<file path="config.mk">
export PLATFORM = asap7
export DESIGN_NAME = led_ctrl
export DESIGN_NICKNAME = d
export VERILOG_FILES = /design/src/rtl/led_ctrl.sv
export SDC_FILE = /design/constraint.sdc
export NUM_CORES = 1
export LEC_CHECK = 0
export BUFFER_PORTS_ARGS = -buffer_cell BUFx2_ASAP7_75t_R
export CORE_ASPECT_RATIO = 0.9
export CORE_MARGIN = 1
export CORE_UTILIZATION = 53
export CORNER = BC
export DETAILED_ROUTE_END_ITERATION = 6
export PLACE_DENSITY_LB_ADDON = 0.05
export SYNTH_ARGS = -nofsm -noshare
export SYNTH_HDL_FRONTEND = slang
export SYNTH_SLANG_ARGS = --single-unit
</file>
<file path="constraint.sdc">
# times in ps, capacitances in fF
create_clock -name clk -period 268 [get_ports clk]
set_input_delay 53.6 -clock clk [delete_from_list [all_inputs] [get_ports clk]]
set_output_delay 53.6 -clock clk [all_outputs]
set_load 3 [all_outputs]
</file>
<file path="src/rtl/led_ctrl.sv">
// LED driver with a 4-entry register file, a blink engine and optional PWM dimming.
// Define LED_CTRL_PWM_EN to compile in the PWM counter and the PWM_DUTY register.
module led_ctrl #(
  parameter int ADDR_WIDTH = 8,
  parameter int NUM_LEDS   = 6
) (
  input  logic                  clk,
  input  logic                  rst,
  input  logic                  write_enable,
  input  logic                  read_enable,
  input  logic [ADDR_WIDTH-1:0] address,
  input  logic [31:0]           data_in,
  output logic [31:0]           data_out,
  output logic [NUM_LEDS-1:0]   led
);

  logic [NUM_LEDS-1:0] value_r;
  logic [NUM_LEDS-1:0] mask_r;
  logic [23:0]         half_r;
  logic [23:0]         blink_cnt;
  logic                phase;
  logic                pwm_on;
  logic [31:0]         rd_data;

  logic sel_value, sel_mask, sel_half, sel_duty;
  assign sel_value = (address == ADDR_WIDTH'(0));
  assign sel_mask  = (address == ADDR_WIDTH'(1));
  assign sel_half  = (address == ADDR_WIDTH'(2));
  assign sel_duty  = (address == ADDR_WIDTH'(3));

  always_ff @(posedge clk or posedge rst) begin
    if (rst) begin
      value_r <= '0;
      mask_r  <= '0;
      half_r  <= '0;
    end else if (write_enable) begin
      if (sel_value) value_r <= data_in[NUM_LEDS-1:0];
      if (sel_mask)  mask_r  <= data_in[NUM_LEDS-1:0];
      if (sel_half)  half_r  <= data_in[23:0];
    end
  end

`ifdef LED_CTRL_PWM_EN
  logic [7:0] duty_r;
  logic [7:0] pwm_cnt;

  always_ff @(posedge clk or posedge rst) begin
    if (rst) begin
      duty_r  <= 8'hFF;
      pwm_cnt <= '0;
    end else begin
      pwm_cnt <= pwm_cnt + 8'd1;
      if (write_enable && sel_duty) duty_r <= data_in[7:0];
    end
  end

  // Full-scale duty must stay lit even on count 255, where the compare alone would fail.
  assign pwm_on = (duty_r == 8'hFF) | (pwm_cnt < duty_r);
`else
  assign pwm_on = 1'b1;
`endif

  always_comb begin
    rd_data = '0;
    if (sel_value)     rd_data[NUM_LEDS-1:0] = value_r;
    else if (sel_mask) rd_data[NUM_LEDS-1:0] = mask_r;
    else if (sel_half) rd_data[23:0]         = half_r;
`ifdef LED_CTRL_PWM_EN
    else if (sel_duty) rd_data[7:0]          = duty_r;
`endif
  end

  // Rewriting the half-period restarts the blink in the lit phase.
  always_ff @(posedge clk or posedge rst) begin
    if (rst) begin
      blink_cnt <= '0;
      phase     <= 1'b1;
    end else if (write_enable && sel_half) begin
      blink_cnt <= '0;
      phase     <= 1'b1;
    end else if (half_r == 24'd0) begin
      blink_cnt <= '0;
      phase     <= 1'b1;
    end else if (blink_cnt == half_r - 24'd1) begin
      blink_cnt <= '0;
      phase     <= ~phase;
    end else begin
      blink_cnt <= blink_cnt + 24'd1;
    end
  end

  always_ff @(posedge clk or posedge rst) begin
    if (rst) begin
      data_out <= '0;
      led      <= '1;
    end else begin
      data_out <= read_enable ? rd_data : 32'd0;
      led      <= ~(value_r & (~mask_r | {NUM_LEDS{phase}}) & {NUM_LEDS{pwm_on}});
    end
  end

  logic unused_data;
  assign unused_data = ^data_in[31:24];

endmodule

</file>
==> flow_summary_export.csv, run 1 <==
group,metric,value,unit
run_status,run_status,"finished clean",
setup_path,r2r-start,"half_r[1]",
logic_synthesis,post_synth_instance_area,73.7,sq um
setup_path,cp-startpoint,"half_r[1]",
drt,dr_wl_m3,644,um
floorplanning,core,137,sq um
drt,wirelength,1.40,mm
sta,clock.fmax,3790,MHz
drt,drtIter0Drc,144,
finish,mostFrequentLayoutCells,"91 x DFFASRHQNx1, 91 x TIEHIx1, 66 x BUFx2",
setup_path,reg2reg_setup_slack,4,ps
setup_path,capture_point_of_the_critical_path,"blink_cnt[20]",
finish,n_antenna_cell,0,
global_route,grt-ovfl-total,0,
logic_synthesis,synth_largest_area_cell,"DFFASRHQNx1",
run,max-cap-violations,0,
min_path,hold_path_startpoint,"data_in[16]",
setup_path,critical_path_required,305,ps
drt,m4WireLength,142,um
logic_synthesis,ys_ff_latch,91,
logic_synthesis,synthTopCellsByArea,"DFFASRHQNx1 47%, NAND2x1 5.9%, OA21x2 5.4%",
setup_path,rr_endpoint,"blink_cnt[20]",
setup_path,cp_arrival,301,ps
drt,routed_wire_length_per_instance,1.75,um
sta,worst_slew_pin_slew,93.1,ps
setup_path,timing.critical_path.to_type,"flop",
logic_synthesis,synth.yosys.seq_area_share,46.8,%
sta,fin_worst_skew,3.93,ps
setup_path,worst-setup-path-type,"flop to flop",
min_path,timing.hold.worst.class,"primary input to flop",
cts,cts_buffer_depth,2,
logic_synthesis,avgSynthCellArea,0.147,sq um
cts,cell_at_the_root_of_the_clock_tree,"BUFx4",
sta,final.hold.worst_slack,16.1,ps
placed_design,post-dp-hpwl,1.10,mm
floorplanning,io_pins,82,
drt,detailedRoute.firstPassIterationCount,4,
setup_path,r2r.worst_path.cells,8,
floorplanning,floorplan.die_area,190,sq um
drt,antenna_violating_nets_post_route,0,
sta,hold_viol,0,
placed_design,gp_routability_congestion,0.570,
sta,fin_crit,264,ps
drt,sum_of_routed_wire_segments_on_m2,567,um
cts,tritoncts,"built",
power,power.leakage,52.8,nW
finish,nets,758,
cts,cts.sinks,91,
logic_synthesis,yosysWarningCount,1,
floorplanning,initial_core_utilization,53.9,%
floorplanning,num_rows,41,
sta,setup_viol,0,
sta,slew_violations,0,
power,cellPowerDensity,11300,nW/um^2
drt,routed-via-count,5158,
global_route,grt_pass1_vias,4661,
global_route,track_usage,9.25,%
global_route,grt_first_pass_wirelength,2.27,mm
sta,min_period_over_period,98.5,%
cts,cts_made_buffers,9,
sta,rsz0062_at_grt,"false",
setup_path,startpoint_type,"flop",
cts,cts_htree_levels,3,
logic_synthesis,yosys.area.top_type_share,46.8,%
global_route,grt_max_degree,47,
finish,layout-drive-gt1-share,39.1,%
setup_path,crit_fanout,14,
finish,final_util,66.3,%
finish,syn_to_final_growth,23.1,%
cts,clk_pin_slew,22,ps
logic_synthesis,synth_cell_type_count,41,
floorplanning,die_w,14.4,um
placed_design,port_buffers,65,
cts,cts_hold_buffers,0,
cts,clkLatencyLatePin,50,ps
floorplanning,height_of_the_die,13.2,um
drt,post_drt_via_cell_ratio,6.44,
sta,timing.slew.headroom,70.9,%
power,vdd.ir_drop.worst,6090,uV
logic_synthesis,synthCells,502,
drt,drcViolationCount,0,
-- layer usage --
| metal | global-route usage (%) | up-vias |
|---|---|---|
| M3 | 17.0 | 305 |
| M6 | 0 | 0 |
| M5 | 3.34 | 2 |
| M1 | - | 1981 |
| M4 | 2.07 | 55 |
| M7 | 0 | - |
| M2 | 23.5 | 2815 |
-- timing repair --
action                     in CTS  in global routing
setup buffers                   0                  4
cloned                          0                  0
setup endpoints to repair      21                 24
gates resized for setup         1                  1
pin swaps                       0                  4
-- how the worst min path moves through the flow --
stage / end / slack [ps] / cells past startpoint
global placement: led[5] / 45 / 1
global route: half_r[18] / 13 / 2
floorplan: led[5] / 43 / 1
CTS: half_r[20] / 15 / 2
detailed placement: led[5] / 46 / 1
finish: half_r[16] / 16 / 2
-- power by group --
group / total [mW] / switching, mW / internal [mW] / leakage [nW]
clock network: 0.293 / 0.190 / 0.103 / 1.18
logic: 0.288 / 0.122 / 0.165 / 41.3
registers: 0.444 / 0.0317 / 0.413 / 10.3
-- critical path: stages, from the launching register on --
cell and delay [ps]:
DFFASRHQNx1 46, AND4x2 38, AND3x4 27, AND4x1 28
AO221x1 22, OR5x1 20, OA31x2 26, BUFx6f 18
AND3x2 22
-- cells by family (layout without fill, tap and decap cells) --
logic type      Yosys count  count (layout)  synth area share (%)
xor+xnor                 28              28                  6.11
other cells               2              99                 0.119
simple gates            197             197                  25.1
flops                    91              91                  46.8
compound gates           93              93                  14.7
buf+inv                  91             211                  7.22
-- synthesized netlist by cell type, drive strengths merged --
cell type	instances
AND5	3
OA211	4
AND3	30
AO221	2
NOR3	2
OA31	2
XOR2	14
BUF	32
AO21	16
TIEHI	1
NOR2	26
NAND2	50
AND2	27
OA21	39
OAI21	12
OA33	1
AND4	14
OR5	4
OR4	11
OR2	10
NAND3	3
AOI21	5
TIELO	1
AOI22	1
XNOR2	14
OR3	17
DFFASRHQN	91
AO211	1
AOI211	3
AO31	2
OAI22	5
INV	59
-- through the flow --
| step | total power [mW] | cell area [sq um] | cells | setup slack [ps] | setup TNS [ps] |
|---|---|---|---|---|---|
| 6_report | 1.03 | 90.8 | 801 | 4.03 | 0 |
| 5_1_grt | 1.06 | 90.8 | 801 | 0.269 | 0 |
| 4_1_cts | 1.03 | 90.4 | 797 | 2.85 | 0 |
| 3_5_place_dp | 0.744 | 88.6 | 781 | -0.244 | -0.418 |
| 3_3_place_gp | 0.739 | 88.6 | 781 | 0.0880 | 0 |
| 2_1_floorplan | 0.679 | 78.2 | 599 | -13.2 | -52.3 |
-- state kept, by name, indices dropped and copies added (netlist names) --
name / count
led: 6
mask_r: 6
value_r: 6
phase: 1
blink_cnt: 24
data_out: 24
half_r: 24
-- cell type report --
class	count	area [sq um]
tap	82	2.39
fill	750	46.1
inverter	59	2.60
multi-input combinational	318	33.9
sequential	91	34.5
timing repair buffer	136	11.3
clock inverter	6	0.787
tie	99	4.33
clock buffer	10	0.991
No activity file was read; power rests on OpenSTA's default activity.
==> run 2: changes to the inputs <==
- CORE_UTILIZATION: 53 -> 63
- clock period: 268 -> 310 ps (I/O delays scaled with it)
==> run 2 against run 1 <==
Against the previous run: core utilization is 11 points higher; sequential power fell by 13%; critical path type unchanged; hold slack better by 9.1 ps; critical path depth is 1 lower; count of clock-buffer cells in the layout grew 4.
==> flow_summary_export.csv, run 2 (same netlist as run 1, synthesis figures left out) <==
group,metric,value,unit
run_status,run_status,"finished clean",
drt,routed-via-count,4994,
setup_path,capture_point_of_the_critical_path,"blink_cnt[7]",
drt,wirelength,1.33,mm
min_path,timing.hold.worst.class,"primary input to flop",
sta,slew_violations,0,
global_route,grt_first_pass_wirelength,2.16,mm
drt,routed_wire_length_per_instance,1.77,um
finish,total_of_fill_cells_in_the_finished_design,559,
sta,min_period_over_period,95.2,%
drt,drtIter0Drc,117,
placed_design,gp_routability_congestion,0.575,
setup_path,reg2reg_setup_slack,15,ps
power,part_of_the_total_power_dissipated_in_the_clock_network,32.3,%
placed_design,port_buffers,65,
floorplanning,core,113,sq um
power,seq_power_share,42.0,%
drt,antenna_violating_nets_post_route,0,
floorplanning,num_rows,37,
cts,clkLatencyLatePin,49,ps
setup_path,cp_arrival,330,ps
finish,layout-drive-gt1-share,35.4,%
finish,syn_to_final_growth,18.1,%
global_route,grt-ovfl-total,0,
power,switching_share,30.5,%
sta,hold_viol,0,
sta,setup_viol,0,
sta,rsz0062_at_grt,"false",
global_route,track_usage,10.3,%
power,switching_power,281,uW
cts,tritoncts,"built",
floorplanning,height_of_the_die,12.3,um
cts,cts_made_buffers,9,
setup_path,r2r.worst_path.cells,7,
sta,fin_worst_skew,3.15,ps
run,max-cap-violations,0,
sta,fin_crit,295,ps
finish,mostFrequentLayoutCells,"91 x DFFASRHQNx1, 91 x TIEHIx1, 66 x BUFx2",
global_route,grt_max_degree,49,
cts,cts_hold_buffers,0,
global_route,grt_pass1_vias,4664,
sta,timing.slew.headroom,75.0,%
setup_path,r2r-start,"half_r[2]",
setup_path,cp-startpoint,"half_r[2]",
cts,cts.sinks,91,
cts,cts_buffer_depth,2,
power,cellPowerDensity,10600,nW/um^2
drt,drcViolationCount,0,
power,vdd.ir_drop.worst,4600,uV
placed_design,dp.cells,738,
cts,number_of_resized_instances_in_the_post_cts_repair_step,0,
sta,setup-tns-final,0,ps
sta,clock.fmax,3390,MHz
cts,clk_pin_slew,20,ps
floorplanning,io_pins,82,
drt,detailedRoute.firstPassIterationCount,4,
floorplanning,initial_core_utilization,65.1,%
setup_path,rr_endpoint,"blink_cnt[7]",
setup_path,worst-setup-path-type,"flop to flop",
cts,cell_at_the_root_of_the_clock_tree,"BUFx4",
sta,worst_slew_pin_slew,80.1,ps
setup_path,crit_fanout,24,
setup_path,critical_path_required,345,ps
placed_design,post-dp-hpwl,1.04,mm
power,power.leakage,47.8,nW
cts,post-cts-setup-buffer-count,0,
floorplanning,die_w,13.4,um
power,cell_internal_power,641,uW
finish,final_cell_count_no_fill,754,
setup_path,timing.critical_path.to_type,"flop",
power,p_comb_share,25.7,%
drt,post_drt_via_cell_ratio,6.62,
finish,reg.largest.list,"blink_cnt: 24 flops, data_out: 24 flops, half_r: 24 flops",
finish,nets,719,
setup_path,startpoint_type,"flop",
floorplanning,floorplan.die_area,164,sq um
finish,n_antenna_cell,0,
cts,cts_htree_levels,3,
==> run 2: cell types whose count changed in the layout (fill, tap and decap cells not counted), moves of 2 or more <==
| cell | previous run | this run |
|---|---|---|
| BUFx12 | 0 | 2 |
| BUFx8 | 0 | 2 |
| BUFx6f | 5 | 2 |
| INVx5 | 3 | 1 |
| BUFx3 | 65 | 30 |
==> run 2: power by group through the flow <==
stage                     clock network (mW)  logic, mW  registers (mW)
final                                  0.298      0.237           0.387
after CTS                              0.302      0.237           0.387
after floorplan                            0      0.183           0.405
after global placement                     0      0.233           0.396
after detailed placement                   0      0.236           0.397
after global routing                   0.314      0.249           0.388
==> run 2: worst min-delay path by stage <==
stage | from | end | slack, ps | cells past startpoint
after floorplan | mask_r[5] | led[5] | 43 | 1
after global placement | mask_r[5] | led[5] | 46 | 1
after detailed placement | mask_r[5] | led[5] | 45 | 1
after CTS | data_in[15] | half_r[15] | 24 | 2
after global routing | data_in[18] | half_r[18] | 22 | 2
final | data_in[15] | half_r[15] | 25 | 2
==> run 2: worst max-delay path, stage by stage, from the launching register on <==
cell         delay, ps
DFFASRHQNx1         45
AND4x1              45
AND3x4              32
AND4x1              28
AO221x1             26
OR5x1               23
OA31x2              43
AND3x2              29
==> run 2: stage by stage <==
stage	util, %	cell area [sq um]	hold slack, ps	total power [mW]	setup slack, ps
after floorplan	-	78.0	43.5	0.588	2.79
after global placement	75.1	85.1	45.8	0.628	25.0
after detailed placement	75.1	85.1	45.5	0.633	21.8
after CTS	76.8	87.1	24.0	0.925	18.7
after global routing	76.8	87.1	21.6	0.952	6.31
final	76.8	87.1	25.2	0.922	14.8
==> run 2: layout make-up <==
class | count | area [sq um] | area share [%]
Multi-Input combinational cell | 318 | 33.8 | 38.9
Tie cell | 99 | 4.33 | 4.97
Tap cell | 74 | 2.16 | 2.48
Clock inverter | 2 | 0.175 | 0.201
Sequential cell | 91 | 34.5 | 39.6
Clock buffer | 14 | 1.81 | 2.08
Inverter | 59 | 2.60 | 2.98
Timing Repair Buffer | 97 | 7.65 | 8.79
==> run 2: metal layers <==
| metal | global-route usage, % | up-vias | wire (um) |
|---|---|---|---|
| M7 | 0 | - | 0 |
| M6 | 0 | 0 | 0 |
| M5 | 3.35 | 0 | 45 |
| M4 | 2.67 | 45 | 167 |
| M3 | 20.4 | 313 | 635 |
| M2 | 24.6 | 2734 | 486 |
| M1 | - | 1902 | - |
==> run 3: changes to the inputs <==
- CORE_MARGIN: 1 -> unset
- RECOVER_POWER: unset -> 25
==> run 3 against run 2 <==
Against the previous run: combinational power barely moved; wire length fell by 0.22%; global-route usage did not move; hold slack improved by 0.49 ps; fmax fell by 0.35%; non-clock buffer count did not move; highest routed layer unchanged; via count rose by 0.26%; worst setup slack got worse by 1.0 ps; critical endpoint unchanged; critical path type unchanged; register-to-register slack barely moved; largest power group unchanged; count of clock-buffer cells in the layout did not move; total power fell by 0.14%.
==> flow_summary_export.csv, run 3 (same netlist as run 1, synthesis figures left out) <==
group,metric,value,unit
setup_path,timing.critical_path.to_type,"flop",
run,max-cap-violations,0,
sta,hold_viol,0,
drt,routed_wire_length_per_instance,1.77,um
setup_path,critical_path_required,345,ps
placed_design,port_buffers,65,
cts,cts.sinks,91,
sta,rsz0062_at_grt,"false",
sta,clock.fmax,3380,MHz
finish,final_util,76.8,%
cts,cts_htree_levels,3,
power,design_power_total,921,uW
sta,fin_crit,296,ps
global_route,grt-ovfl-total,0,
drt,wirelength,1.33,mm
finish,final_cell_count_no_fill,754,
power,cellPowerDensity,10600,nW/um^2
cts,cts_buffer_depth,2,
drt,antenna_violating_nets_post_route,0,
cts,clkLatencyLatePin,48,ps
global_route,globalRoutem3Util,20.4,%
global_route,use_m4,2.67,%
drt,drtIter0Drc,119,
cts,cts_made_buffers,9,
power,power.leakage,47.7,nW
cts,cell_at_the_root_of_the_clock_tree,"BUFx4",
finish,reg.largest.list,"blink_cnt: 24 flops, data_out: 24 flops, half_r: 24 flops",
sta,min_period_over_period,95.5,%
sta,setup_viol,0,
floorplanning,num_rows,37,
cts,clk_pin_slew,20,ps
drt,routed-via-count,5007,
power,vdd.ir_drop.worst,4600,uV
setup_path,worst-setup-path-type,"flop to flop",
drt,post_drt_via_cell_ratio,6.64,
placed_design,gp_routability_congestion,0.575,
floorplanning,floorplan.die_area,164,sq um
placed_design,dp.cells,738,
cts,cts_hold_buffers,0,
drt,detailedRoute.firstPassIterationCount,4,
finish,layout-drive-gt1-share,35.3,%
floorplanning,initial_core_utilization,65.1,%
setup_path,crit_fanout,24,
setup_path,startpoint_type,"flop",
global_route,grt_max_degree,49,
sta,fin_worst_skew,3.17,ps
sta,worst_slew_pin_slew,146,ps
cts,number_of_resized_instances_in_the_post_cts_repair_step,0,
global_route,grt_first_pass_wirelength,2.16,mm
min_path,timing.hold.worst.class,"primary input to flop",
run_status,run_status,"finished clean",
global_route,busiest_metal_layer_after_global_routing,"M2",
floorplanning,io_pins,82,
drt,drcViolationCount,0,
finish,n_antenna_cell,0,
global_route,track_usage,10.3,%
floorplanning,die_w,13.4,um
global_route,grt_pass1_vias,4664,
placed_design,post-dp-hpwl,1.04,mm
cts,tritoncts,"built",
finish,mostFrequentLayoutCells,"91 x DFFASRHQNx1, 91 x TIEHIx1, 68 x BUFx2",
floorplanning,core,113,sq um
sta,setup-tns-final,0,ps
finish,nets,719,
setup_path,cp_arrival,331,ps
global_route,m2_usage,24.6,%
sta,timing.slew.headroom,54.2,%
sta,slew_violations,0,
floorplanning,height_of_the_die,12.3,um
cts,post-cts-setup-buffer-count,0,
finish,syn_to_final_growth,17.9,%
run 3: path summary, 6_finish.rpt:
check | slack (ps) | start | endpoint | depth (start not counted)
worst max-delay path | 14 | half_r[2] | blink_cnt[7] | 7
worst min-delay path | 26 | data_in[15] | half_r[15] | 2
worst max register to register | 14 | half_r[2] | blink_cnt[7] | 7
worst min register to register | 46 | mask_r[5] | led[5] | 1
max in group asynchronous | 149 | rst | blink_cnt[13] | 3
min in group asynchronous | 47 | rst | data_out[4] | 2
run 3: final cells by class:
type / instances / area, sq um
Clock inverter: 2 / 0.175
Multi-Input combinational cell: 318 / 33.8
Sequential cell: 91 / 34.5
Fill cell: 563 / 26.3
Timing Repair Buffer: 97 / 7.57
Clock buffer: 14 / 1.81
Inverter: 59 / 2.58
Tie cell: 99 / 4.33
Tap cell: 74 / 2.16
run 3: metrics by stage:
| step | cell area [sq um] | hold WS (ps) | worst slack (ps) |
|---|---|---|---|
| floorplan | 78.0 | 43.5 | 2.79 |
| global route | 87.0 | 21.6 | 6.31 |
| CTS | 87.1 | 24.0 | 18.7 |
| global placement | 85.1 | 45.8 | 25.0 |
| finish | 87.0 | 25.7 | 13.8 |
| detailed placement | 85.1 | 45.5 | 21.8 |
run 3: where the power goes:
part / leakage, nW / switching [mW] / internal, mW
Combinational: 35.7 / 0.103 / 0.133
Sequential: 10.3 / 0.0296 / 0.357
Clock: 1.62 / 0.147 / 0.150
Total: 47.7 / 0.280 / 0.641
run 3: per-layer routing:
metal | wire [um] | part of all wire, % | vias to the layer above
M7 | 0 | 0 | -
M6 | 0 | 0 | 0
M5 | 45 | 3.4 | 0
M4 | 172 | 13 | 50
M3 | 633 | 48 | 323
M2 | 480 | 36 | 2732
M1 | - | - | 1902
run 3: critical path, stage by stage (launching register included):
cell and delay (ps):
DFFASRHQNx1 45, AND4x1 45, AND3x4 32, AND4x1 28, AO221x1 26, OR5x1 23
OA31x2 43, AND3x2 29
